$ cat config.mk
export PLATFORM = ihp-sg13g2
export DESIGN_NAME = minimig_bank_responder_flat
export DESIGN_NICKNAME = d
export VERILOG_FILES = /design/src/rtl/minimig_bank_pkg.sv /design/src/rtl/minimig_bank_responder_if.sv /design/src/rtl/minimig_bank_onehot_enc.sv /design/src/rtl/minimig_bank_responder.sv /design/src/flat_wrapper.sv
export SDC_FILE = /design/constraint.sdc
export NUM_CORES = 1
export LEC_CHECK = 0
export ABC_AREA = 1
export CORE_UTILIZATION = 50
export DETAILED_ROUTE_END_ITERATION = 6
export DONT_BUFFER_PORTS = 1
export PLACE_DENSITY = 0.68
export RECOVER_POWER = 25
export SLEW_MARGIN = 30
export SYNTH_ARGS = -nofsm -noshare
export SYNTH_HDL_FRONTEND = slang
export SYNTH_SLANG_ARGS = --single-unit
export TNS_END_PERCENT = 1
$ cat constraint.sdc
create_clock -name clk -period 3.46 [get_ports clk]
set_input_delay 0.173 -clock clk [delete_from_list [all_inputs] [get_ports clk]]
set_output_delay 0.173 -clock clk [all_outputs]
set_load 0.02 [all_outputs]
$ cat src/rtl/minimig_bank_pkg.sv
// Shared types and constants for the Minimig bank responder: FSM states,
// bank bit positions, ROM write-protect mask and default timeout.
package minimig_bank_pkg;

    typedef enum logic [1:0] {
        ST_IDLE   = 2'd0,
        ST_ACCESS = 2'd1,
        ST_RESP   = 2'd2
    } state_t;

    localparam int BANK_W = 8;
    localparam int IDX_W  = 3;

    localparam int BANK_KICK    = 7;
    localparam int BANK_KICKEXT = 6;
    localparam int BANK_CHIP    = 5;
    localparam int BANK_SLOW    = 4;

    localparam logic [BANK_W-1:0] ROM_WP_MASK = 8'hC0;

    localparam int DEFAULT_TIMEOUT = 255;

    // Read data returned when the memory controller never answers.
    localparam logic [15:0] TIMEOUT_RDATA = 16'hFFFF;

    function automatic logic is_rom_bank(input logic [BANK_W-1:0] bank);
        return (bank & ROM_WP_MASK) != '0;
    endfunction

endpackage

$ cat src/rtl/minimig_bank_responder_if.sv
// Bus-side access and memory-controller signals of the bank responder.
// The master modport is the bus/memory environment, slave is the responder.
interface minimig_bank_responder_if;

    logic        req;
    logic [7:0]  bank;
    logic [17:0] addr;
    logic        we;
    logic [1:0]  bsel;
    logic [15:0] wdata;
    logic        rom_wp;
    logic        busy;
    logic        ack;
    logic        err;
    logic [15:0] rdata;

    logic        mem_req;
    logic [20:0] mem_addr;
    logic        mem_we;
    logic [1:0]  mem_bsel;
    logic [15:0] mem_wdata;
    logic        mem_ack;
    logic [15:0] mem_rdata;

    modport master (
        output req, bank, addr, we, bsel, wdata, rom_wp, mem_ack, mem_rdata,
        input  busy, ack, err, rdata, mem_req, mem_addr, mem_we, mem_bsel, mem_wdata
    );

    modport slave (
        input  req, bank, addr, we, bsel, wdata, rom_wp, mem_ack, mem_rdata,
        output busy, ack, err, rdata, mem_req, mem_addr, mem_we, mem_bsel, mem_wdata
    );

endinterface

$ cat src/rtl/minimig_bank_onehot_enc.sv
// Combinational one-hot bank select to 3-bit index; valid only when exactly
// one bit is set.
module minimig_bank_onehot_enc
    import minimig_bank_pkg::*;
(
    input  logic [BANK_W-1:0] onehot,
    output logic [IDX_W-1:0]  index,
    output logic              valid
);

    always_comb begin
        index = '0;
        // OR-encoding is exact for one-hot input; garbage otherwise, masked by valid.
        for (int i = 0; i < BANK_W; i++) begin
            if (onehot[i]) begin
                index = index | IDX_W'(i);
            end
        end
        valid = (onehot != '0) && ((onehot & (onehot - 8'd1)) == '0);
    end

endmodule

$ cat src/rtl/minimig_bank_responder.sv
// Accepts a one-hot bank qualified bus access, issues one request to the
// memory controller and returns data/ack/err, with ROM protect and timeout.
module minimig_bank_responder
    import minimig_bank_pkg::*;
#(
    parameter int TIMEOUT = DEFAULT_TIMEOUT
) (
    input  logic                      clk,
    input  logic                      reset,
    minimig_bank_responder_if.slave   bus
);

    localparam logic [7:0] TO_LAST = 8'(TIMEOUT - 1);

    state_t      state, state_nxt;
    logic [7:0]  cnt, cnt_nxt;

    logic        busy_r, busy_nxt;
    logic        ack_r, ack_nxt;
    logic        err_r, err_nxt;
    logic [15:0] rdata_r, rdata_nxt;
    logic        mem_req_r, mem_req_nxt;
    logic [20:0] mem_addr_r, mem_addr_nxt;
    logic        mem_we_r, mem_we_nxt;
    logic [1:0]  mem_bsel_r, mem_bsel_nxt;
    logic [15:0] mem_wdata_r, mem_wdata_nxt;

    logic [IDX_W-1:0] bank_idx;
    logic             bank_valid;
    logic             blocked;

    minimig_bank_onehot_enc u_enc (
        .onehot (bus.bank),
        .index  (bank_idx),
        .valid  (bank_valid)
    );

    assign blocked = bus.we && bus.rom_wp && is_rom_bank(bus.bank);

    always_ff @(posedge clk or posedge reset) begin
        if (reset) begin
            state       <= ST_IDLE;
            cnt         <= '0;
            busy_r      <= 1'b0;
            ack_r       <= 1'b0;
            err_r       <= 1'b0;
            rdata_r     <= '0;
            mem_req_r   <= 1'b0;
            mem_addr_r  <= '0;
            mem_we_r    <= 1'b0;
            mem_bsel_r  <= '0;
            mem_wdata_r <= '0;
        end else begin
            state       <= state_nxt;
            cnt         <= cnt_nxt;
            busy_r      <= busy_nxt;
            ack_r       <= ack_nxt;
            err_r       <= err_nxt;
            rdata_r     <= rdata_nxt;
            mem_req_r   <= mem_req_nxt;
            mem_addr_r  <= mem_addr_nxt;
            mem_we_r    <= mem_we_nxt;
            mem_bsel_r  <= mem_bsel_nxt;
            mem_wdata_r <= mem_wdata_nxt;
        end
    end

    always_comb begin
        state_nxt     = state;
        cnt_nxt       = cnt;
        ack_nxt       = 1'b0;
        err_nxt       = 1'b0;
        rdata_nxt     = rdata_r;
        mem_req_nxt   = 1'b0;
        mem_addr_nxt  = mem_addr_r;
        mem_we_nxt    = mem_we_r;
        mem_bsel_nxt  = mem_bsel_r;
        mem_wdata_nxt = mem_wdata_r;

        case (state)
            ST_IDLE: begin
                if (bus.req) begin
                    mem_addr_nxt  = {bank_idx, bus.addr};
                    mem_we_nxt    = bus.we;
                    mem_bsel_nxt  = bus.bsel;
                    mem_wdata_nxt = bus.wdata;
                    cnt_nxt       = '0;
                    if (!bank_valid || blocked) begin
                        state_nxt = ST_RESP;
                        ack_nxt   = 1'b1;
                        err_nxt   = 1'b1;
                    end else begin
                        state_nxt   = ST_ACCESS;
                        mem_req_nxt = 1'b1;
                    end
                end
            end
            ST_ACCESS: begin
                // mem_ack takes priority over a timeout in the same cycle.
                if (bus.mem_ack) begin
                    state_nxt = ST_RESP;
                    ack_nxt   = 1'b1;
                    if (!mem_we_r) begin
                        rdata_nxt = bus.mem_rdata;
                    end
                end else if (cnt == TO_LAST) begin
                    state_nxt = ST_RESP;
                    ack_nxt   = 1'b1;
                    err_nxt   = 1'b1;
                    rdata_nxt = TIMEOUT_RDATA;
                end else begin
                    cnt_nxt     = cnt + 8'd1;
                    mem_req_nxt = 1'b1;
                end
            end
            ST_RESP: begin
                state_nxt = ST_IDLE;
            end
            default: begin
                state_nxt = ST_IDLE;
            end
        endcase

        busy_nxt = (state_nxt != ST_IDLE);
    end

    assign bus.busy      = busy_r;
    assign bus.ack       = ack_r;
    assign bus.err       = err_r;
    assign bus.rdata     = rdata_r;
    assign bus.mem_req   = mem_req_r;
    assign bus.mem_addr  = mem_addr_r;
    assign bus.mem_we    = mem_we_r;
    assign bus.mem_bsel  = mem_bsel_r;
    assign bus.mem_wdata = mem_wdata_r;

endmodule

$ cat src/flat_wrapper.sv
// flat-port wrapper written by rule: the top's interface ports become plain ports
module minimig_bank_responder_flat import minimig_bank_pkg::*;
#(
    parameter int TIMEOUT = DEFAULT_TIMEOUT
)
  (clk, reset, bus_req, bus_bank, bus_addr, bus_we, bus_bsel, bus_wdata, bus_rom_wp, bus_mem_ack, bus_mem_rdata, bus_busy, bus_ack, bus_err, bus_rdata, bus_mem_req, bus_mem_addr, bus_mem_we, bus_mem_bsel, bus_mem_wdata);
  minimig_bank_responder_if bus_i ();
  input  logic clk;
  input  logic reset;
  input wire logic [$bits(bus_i.req)-1:0] bus_req;
  input wire logic [$bits(bus_i.bank)-1:0] bus_bank;
  input wire logic [$bits(bus_i.addr)-1:0] bus_addr;
  input wire logic [$bits(bus_i.we)-1:0] bus_we;
  input wire logic [$bits(bus_i.bsel)-1:0] bus_bsel;
  input wire logic [$bits(bus_i.wdata)-1:0] bus_wdata;
  input wire logic [$bits(bus_i.rom_wp)-1:0] bus_rom_wp;
  input wire logic [$bits(bus_i.mem_ack)-1:0] bus_mem_ack;
  input wire logic [$bits(bus_i.mem_rdata)-1:0] bus_mem_rdata;
  output wire logic [$bits(bus_i.busy)-1:0] bus_busy;
  output wire logic [$bits(bus_i.ack)-1:0] bus_ack;
  output wire logic [$bits(bus_i.err)-1:0] bus_err;
  output wire logic [$bits(bus_i.rdata)-1:0] bus_rdata;
  output wire logic [$bits(bus_i.mem_req)-1:0] bus_mem_req;
  output wire logic [$bits(bus_i.mem_addr)-1:0] bus_mem_addr;
  output wire logic [$bits(bus_i.mem_we)-1:0] bus_mem_we;
  output wire logic [$bits(bus_i.mem_bsel)-1:0] bus_mem_bsel;
  output wire logic [$bits(bus_i.mem_wdata)-1:0] bus_mem_wdata;
  assign bus_i.req = bus_req;
  assign bus_i.bank = bus_bank;
  assign bus_i.addr = bus_addr;
  assign bus_i.we = bus_we;
  assign bus_i.bsel = bus_bsel;
  assign bus_i.wdata = bus_wdata;
  assign bus_i.rom_wp = bus_rom_wp;
  assign bus_i.mem_ack = bus_mem_ack;
  assign bus_i.mem_rdata = bus_mem_rdata;
  assign bus_busy = bus_i.busy;
  assign bus_ack = bus_i.ack;
  assign bus_err = bus_i.err;
  assign bus_rdata = bus_i.rdata;
  assign bus_mem_req = bus_i.mem_req;
  assign bus_mem_addr = bus_i.mem_addr;
  assign bus_mem_we = bus_i.mem_we;
  assign bus_mem_bsel = bus_i.mem_bsel;
  assign bus_mem_wdata = bus_i.mem_wdata;
  minimig_bank_responder #(.TIMEOUT(TIMEOUT)) u_core (.clk(clk), .reset(reset), .bus(bus_i));
endmodule
==> out/results.ini, run 1 <==
[status]
violations=max-fanout violations
status=complete, but fails checks

[cells_and_area]
final_cell_mix=dfrbpq_1 (68), dlygate4sd3_1 (56), nand2_1 (46)
antenna_cells=0
final_common_cell=dfrbpq_1
drive_above_1_share=0.0884
syn2layout_area_growth_pct=25.9
final_nets=418

[route]
drt_pass1_iterations=5
postRouteAntennaNets=0
first_iter_violations=117
vias_per_cell=5.97
wl_per_cell_um=30.2
vias=2161
routed_wl_mm=10.9
drc=0

[sta]
setup_viol=0
rsz0062_at_grt=no
maxSlewHeadroom=0.903
finalCritPeriodShare=0.404
min_period_ns=1.40
tightest_slew_ns=0.244
fin_tns_setup_ns=0
finalMaxSlewViolations=0
final-hold-violation-count=0
fmax_mhz=715
fin_skew_ns=0.00380
drv_fanout=1

[global_routing]
use_metal3=0.127
busiest_layer=Metal2
grtUsagemetal2=0.207
grt_use_metal4=0.00170
grt_pass1_wl_mm=16.7
grt_max_degree=17
gr-usage-all-layers=0.0814
overflow=0
first_global_vias=2242
antenna_found_initial=0

[clock_tree]
clockBufferDepth=2
cts_tree=built
cts-root-buf=buf_4
clk_latency_ns=0.33
cts_made_buffers=17
clk_pin_slew_ns=0.03
cts_resized=0
cts.sinks=68
h-tree-depth=4

[setup_path]
start_kind=register
critPathMaxStageDelay_ns=0.25
crit_fanout=8
r2r-start=u_core.bus.ack
rrSetupSlack_ns=2.06
cp-end-kind=register
crit_path_frequent_cell=buf_1
r2r_end=u_core.bus.mem_wdata[5]
cp_top_family=buffers and inverters
worst_path_max_delay_cell=dfrbpq_1
crit_chain=inv_1, nand3_1, buf_1, buf_1, buf_1, mux2_1
cp.arrival_ns=1.61
crit_start=u_core.bus.ack
path_buf_inv=4
criticalPathCategory=register to register
critPathCapture=u_core.bus.mem_wdata[5]
rr_worst_depth=6
path_depth=6
critPathRequiredTime_ns=3.67

[placed_design]
port_buffers=0
gp_congestion=0.546
dp_hpwl_mm=7.81

[floorplanning]
io_pins=126
die-height_um=139
start_util=0.509
dieArea_um2=19200
core-area_um2=10500
nWellTaps=0
num_rows=27
die_x_um=139

[power]
p_leak_uw=0.294
finalPower_uw=1970
power_density_nw_per_um2=292
ir_drop_uv=2370

[hold_path]
worstHoldPathType=primary input to register
hold_start=bus_mem_ack
hold_depth=3

[logic_synthesis]
synth.distinct_cells=22
netlist.area_leader.share=0.621
synth_seq_cells=68
syn_area_um2=5360
synth_top_area_cell=dfrbpq_1
yosys-top-cells-area=dfrbpq_1 (62%), mux2_1 (13%), nand2_1 (6.2%)
synthesis.instances=264
avgSynthCellArea_um2=20.3
syn_nets=330
yosys_warnings=1
yosysSeqAreaShare=0.621

[flow_run]
cap_violations=0

==> kinds of logic (layout without fill, tap and decap cells) <==
logic type | count (synthesis) | after routing | synth area share
AND/OR/NAND/NOR | 101 | 101 | 0.150
flip-flops | 68 | 68 | 0.621
multiplexers | 38 | 38 | 0.129
AO/OA/AOI/OAI | 30 | 30 | 0.0514
XOR/XNOR | 1 | 1 | 0.00271
buffers and inverters | 26 | 124 | 0.0457
==> tightest hold or removal path: cells and delay by family <==
| kind | cells | cell delay, ns |
|---|---|---|
| AOI/OAI and AO/OA | 1 | 0.06 |
| buffers and inverters | 1 | 0.03 |
| and+or+nand+nor | 1 | 0.06 |
==> state kept, by name, summed over array words and instances (netlist names) <==
signal	count
u_core.bus.busy	1
u_core.bus.mem_bsel	2
u_core.state	1
u_core.bus.rdata	16
u_core.bus.err	1
u_core.cnt	8
u_core.bus.ack	1
u_core.bus.mem_addr	21
u_core.bus.mem_we	1
u_core.bus.mem_wdata	16
==> synth_stat cells (all sizes together) <==
| cell type | n |
|---|---|
| nor2b | 1 |
| xnor2 | 1 |
| dfrbpq | 68 |
| inv | 16 |
| a21o | 1 |
| mux2 | 38 |
| nand3 | 9 |
| a21oi | 8 |
| nand4 | 1 |
| nor4 | 1 |
| o21ai | 21 |
| nand2b | 2 |
| buf | 10 |
| nand2 | 55 |
| nor2 | 32 |
==> through the flow <==
| stage | hold slack [ns] | std cells | instance area (µm²) | worst slack [ns] | util |
|---|---|---|---|---|---|
| after global routing | 0.0309 | 362 | 6750 | 1.93 | 0.641 |
| after floorplan | 0.281 | 264 | 5360 | 1.89 | - |
| after detailed placement | 0.302 | 277 | 5380 | 2.06 | 0.511 |
| after CTS | 0.0192 | 362 | 6750 | 2.04 | 0.641 |
| after global placement | 0.296 | 277 | 5380 | 2.10 | 0.511 |
| final | 0.0293 | 362 | 6750 | 2.06 | 0.641 |
==> layout make-up <==
class,instances,area [µm²]
fill,478,3780
sequential,68,3330
multi-input combinational,170,1790
timing repair buffer,79,1080
clock buffer,17,392
inverter,16,96.2
clock inverter,12,65.3
==> metal layers <==
layer,wire (µm),part of all wire
Metal3,4920,0.45
Metal2,5760,0.53
Metal5,0,0
Metal4,239,0.022
==> where the power goes <==
group / total (µW) / switching, µW / internal [µW]
logic: 138 / 51.0 / 87.1
clock network: 576 / 218 / 358
registers: 1250 / 92.3 / 1160
==> how the worst min path moves through the flow <==
stage,to,slack [ns]
2_1_floorplan,u_core.cnt[1],0.28
3_3_place_gp,u_core.cnt[1],0.30
3_5_place_dp,u_core.cnt[1],0.30
4_1_cts,u_core.bus.rdata[12],0.02
5_1_grt,u_core.bus.rdata[12],0.03
6_report,u_core.bus.rdata[12],0.03
==> repair_timing <==
action                    in CTS  in global routing
hold buffers                  56                  0
hold endpoints to repair      55                  0
setup buffers                  0                  0
(Power assumes the default switching activity.)
==> run 2: changes to the inputs <==
==> constraint.sdc (replaced) <==
create_clock -name clk -period 1.4 [get_ports clk]
set_input_delay 0.07 -clock clk [delete_from_list [all_inputs] [get_ports clk]]
set_output_delay 0.07 -clock clk [all_outputs]
set_load 0.02 [all_outputs]
==> out/results.ini, run 2 (same netlist as run 1, synthesis figures left out) <==
[global_routing]
gr-usage-all-layers=0.0827
grtUsagemetal2=0.211
first_global_vias=2297
overflow=0
grt_pass1_wl_mm=16.9
busiest_layer=Metal2
use_metal3=0.130
grt_use_metal4=0
grt_max_degree=17
antenna_found_initial=0

[hold_path]
hold_start=bus_mem_ack
worstHoldPathType=primary input to register

[sta]
fmax_mhz=761
finalCritPeriodShare=0.939
setup_viol=0
min_period_ns=1.31
rsz0062_at_grt=no
holdWs_ns=-0.00190
fin_tns_setup_ns=0
tightest_slew_ns=0.302
fin_skew_ns=0.00349
finalMaxSlewViolations=0
drv_fanout=1
final-hold-violation-count=1
maxSlewHeadroom=0.879

[floorplanning]
dieArea_um2=19200
start_util=0.509
num_rows=27
io_pins=126
die_x_um=139
die-height_um=139
core-area_um2=10500
nWellTaps=0

[cells_and_area]
antenna_cells=0
syn2layout_area_growth_pct=29.8
largest_reg_flops=21
final_common_cell=dfrbpq_1
final_cell_mix=dfrbpq_1 (68), dlygate4sd3_1 (64), nand2_1 (46)
drive_above_1_share=0.103
final_nets=433

[route]
vias=2151
wl_per_cell_um=29.5
drc=0
vias_per_cell=5.71
postRouteAntennaNets=0
first_iter_violations=177
drt_pass1_iterations=4
routed_wl_mm=11.1

[power]
p_leak_uw=0.286
ir_drop_uv=7370
finalPower_uw=4890
power_density_nw_per_um2=702

[setup_path]
r2r-start=u_core.bus.ack
critPathMaxStageDelay_ns=0.37
cp.arrival_ns=1.53
criticalPathCategory=register to register
crit_chain=inv_1, nand3_1, buf_4, buf_2, a21oi_1, a21o_1, dlygate4sd3_1
worst_path_max_delay_cell=dlygate4sd3_1
crit_fanout=5
rrSetupSlack_ns=0.09
crit_start=u_core.bus.ack
critPathRequiredTime_ns=1.61
start_kind=register
cp-end-kind=register

[placed_design]
gp_congestion=0.573
port_buffers=0
dp_hpwl_mm=7.78

[clock_tree]
cts-root-buf=buf_4
cts_made_buffers=17
clk_pin_slew_ns=0.03
clk_latency_ns=0.33
cts_tree=built
cts.sinks=68
h-tree-depth=4
clockBufferDepth=2

[status]
status=complete, but fails checks
violations=negative hold slack, max-fanout violations

[flow_run]
cap_violations=0

-- run 2: cell count changes in the layout (fill, tap and decap cells not counted), sizes merged --
cell         delta
buf             +7
dlygate4sd3     +8
-- run 2: worst max-delay path: cells and delay by family (launching register included) --
family,cells,cell delay (ns)
DFF,1,0.22
AOI/OAI and AO/OA,2,0.15
and+or+nand+nor,1,0.15
buffers and inverters,4,0.67
-- run 2: power by group --
group	internal, µW	switching, µW
Sequential	2870	229
Clock	886	534
Combinational	238	129
Total	4000	892
-- run 2: routing by layer --
metal   vias to the layer above  share of wire  routed length [µm]
Metal4                        0          0.014                 157
Metal2                      981           0.52                5810
Metal5                        -              0                   0
Metal1                     1138              -                   -
Metal3                       32           0.46                5150
-- run 2: cell type report --
cell class / instances / area [µm²]
clock buffers: 17 / 392
repair buffers: 94 / 1290
multi-input cells: 170 / 1790
flip-flops and latches: 68 / 3330
clock inverters: 12 / 65.3
inverters: 16 / 96.2
fillers: 463 / 3570
-- run 2: timing repair --
action | 4_1_cts | 5_1_grt
endpoints found under the hold margin | 62 | 0
setup endpoints to repair | 0 | 1
hold buffers | 64 | 0
setup buffers | 0 | 3
resized for setup | 0 | 1
-- run 2: metrics by stage --
stage	hold WS (ns)	setup slack (ns)	cells	area, µm²	util
CTS	0.00318	0.0188	374	6940	0.659
global placement	0.202	0.211	281	5440	0.517
finish	-0.00190	0.0860	377	6960	0.661
global route	0.00225	0.0218	377	6960	0.661
floorplan	0.201	0.499	264	5360	-
detailed placement	0.202	0.205	281	5440	0.517
-- run 2: path summary, 6_finish.rpt --
check | to | cells past startpoint
hold reg to reg | u_core.cnt[1] | 2
min in group asynchronous | u_core.bus.mem_wdata[6] | 2
max in group asynchronous | u_core.bus.busy | 4
setup reg to reg | u_core.bus.mem_addr[19] | 7
setup / recovery | u_core.bus.mem_addr[19] | 7
hold / removal | u_core.bus.ack | 4
==> run 3: changes to the inputs <==
==> constraint.sdc (replaced) <==
create_clock -name clk -period 1.5 [get_ports clk]
set_input_delay 0.075 -clock clk [delete_from_list [all_inputs] [get_ports clk]]
set_output_delay 0.075 -clock clk [all_outputs]
set_load 0.02 [all_outputs]
==> out/results.ini, run 3 (same netlist as run 1, synthesis figures left out) <==
[power]
switching_share=0.186
power.net_switching_uw=847
ir_drop_uv=5660
p_seq_frac=0.633
internal_power_uw=3720
pwr-share-clk=0.294
p_leak_uw=0.288
power_density_nw_per_um2=662
p_comb_frac=0.073

[global_routing]
grt_max_degree=17
first_global_vias=2256
gr-usage-all-layers=0.0837
overflow=0
antenna_found_initial=0
grt_pass1_wl_mm=17.2

[sta]
setup_viol=0
drv_fanout=1
finalCritPeriodShare=0.853
final-hold-violation-count=0
tightest_slew_ns=0.307
finalMaxSlewViolations=0
maxSlewHeadroom=0.877
fmax_mhz=782
fin_tns_setup_ns=0
fin_skew_ns=0.00416
rsz0062_at_grt=no
min_period_ns=1.28

[setup_path]
critPathRequiredTime_ns=1.69
rrSetupSlack_ns=0.22
criticalPathCategory=register to register
r2r-start=u_core.bus.ack
start_kind=register
crit_fanout=8
r2r_end=u_core.bus.rdata[6]
cp.arrival_ns=1.47
cp-end-kind=register
rr_worst_depth=6

[floorplanning]
core-area_um2=10500
die-height_um=139
die_x_um=139
dieArea_um2=19200
start_util=0.509
nWellTaps=0
io_pins=126
num_rows=27

[hold_path]
whs_endpoint=u_core.bus.mem_addr[19]
hold_start=bus_bank[6]
worstHoldPathType=primary input to register
hold_depth=3

[cells_and_area]
final_cell_mix=dfrbpq_1 (68), dlygate4sd3_1 (63), nand2_1 (46)
multi_input_area_um2=1790
stdcell_count=372
syn2layout_area_growth_pct=28.6
fill_cells=470
final_common_cell=dfrbpq_1
stdcell_area_um2=6900
antenna_cells=0
largest_reg_flops=21
regArea_um2=3330
final_nets=428
post-route-util=0.655
drive_above_1_share=0.0914

[route]
wl_per_cell_um=30.2
vias=2133
vias_per_cell=5.73
drc=0
drt_pass1_iterations=4
routed_wl_mm=11.2
first_iter_violations=94
postRouteAntennaNets=0

[clock_tree]
clk_pin_slew_ns=0.03
clockBufferDepth=2
cts-root-buf=buf_4
cts_tree=built
cts_hold_buf=63
cts_made_buffers=17
postCtsSetupBuffers=0
cts_resized=0
cts.sinks=68
clk_latency_ns=0.33
h-tree-depth=4

[status]
status=complete, but fails checks
violations=max-fanout violations

[placed_design]
placed_area_um2=5410
gp_congestion=0.568
dp_hpwl_mm=7.67
place_inst=280
port_buffers=0

[flow_run]
cap_violations=0

-- run 3: cell count changes in the layout (fill, tap and decap cells not counted) --
cell and change:
buf_1 +1, buf_4 -2, buf_2 -3, dlygate4sd3_1 -1
-- run 3: layout make-up --
class | instances | share of cell area
Clock buffer | 17 | 0.0568
Clock inverter | 12 | 0.00947
Inverter | 16 | 0.0139
Multi-Input combinational cell | 170 | 0.259
Sequential cell | 68 | 0.483
Timing Repair Buffer | 89 | 0.178
-- run 3: metrics by stage --
| step | power (µW) | worst slack [ns] | hold slack [ns] |
|---|---|---|---|
| after floorplan | 3060 | 0.0295 | 0.206 |
| after global placement | 3140 | 0.264 | 0.207 |
| after detailed placement | 3140 | 0.240 | 0.207 |
| after CTS | 4580 | 0.220 | 0.000929 |
| after global routing | 4730 | 0.0537 | 0.00104 |
| final | 4570 | 0.220 | 0.0132 |
-- run 3: power groups by stage --
stage | Clock [µW] | Combinational, µW | Sequential [µW]
6_report | 1340 | 332 | 2890
5_1_grt | 1450 | 363 | 2920
4_1_cts | 1360 | 327 | 2900
3_5_place_dp | 0 | 226 | 2920
3_3_place_gp | 0 | 218 | 2920
2_1_floorplan | 0 | 188 | 2870
-- run 3: worst max-delay path, cell delays in order (launching register included) --
cell	delay, ns
dfrbpq_1	0.23
inv_1	0.08
nand2_2	0.10
inv_1	0.10
nand3_1	0.29
buf_1	0.21
o21ai_1	0.13
-- run 3: how the worst max path moves through the flow --
| stage | slack [ns] | to | from |
|---|---|---|---|
| final | 0.22 | u_core.bus.rdata[6] | u_core.bus.ack |
| after global routing | 0.05 | u_core.bus.rdata[14] | u_core.bus.ack |
| after CTS | 0.22 | u_core.bus.rdata[6] | u_core.bus.ack |
| after detailed placement | 0.24 | u_core.bus.rdata[11] | u_core.bus.ack |
| after global placement | 0.26 | u_core.bus.rdata[10] | u_core.bus.ack |
| after floorplan | 0.03 | u_core.bus.ack | reset |
-- run 3: layer usage --
layer	wire length [µm]	GRT usage	vias to the layer above
Metal5	0	0	-
Metal4	174	0	0
Metal3	5120	0.128	23
Metal2	5950	0.218	972
Metal1	-	-	1138
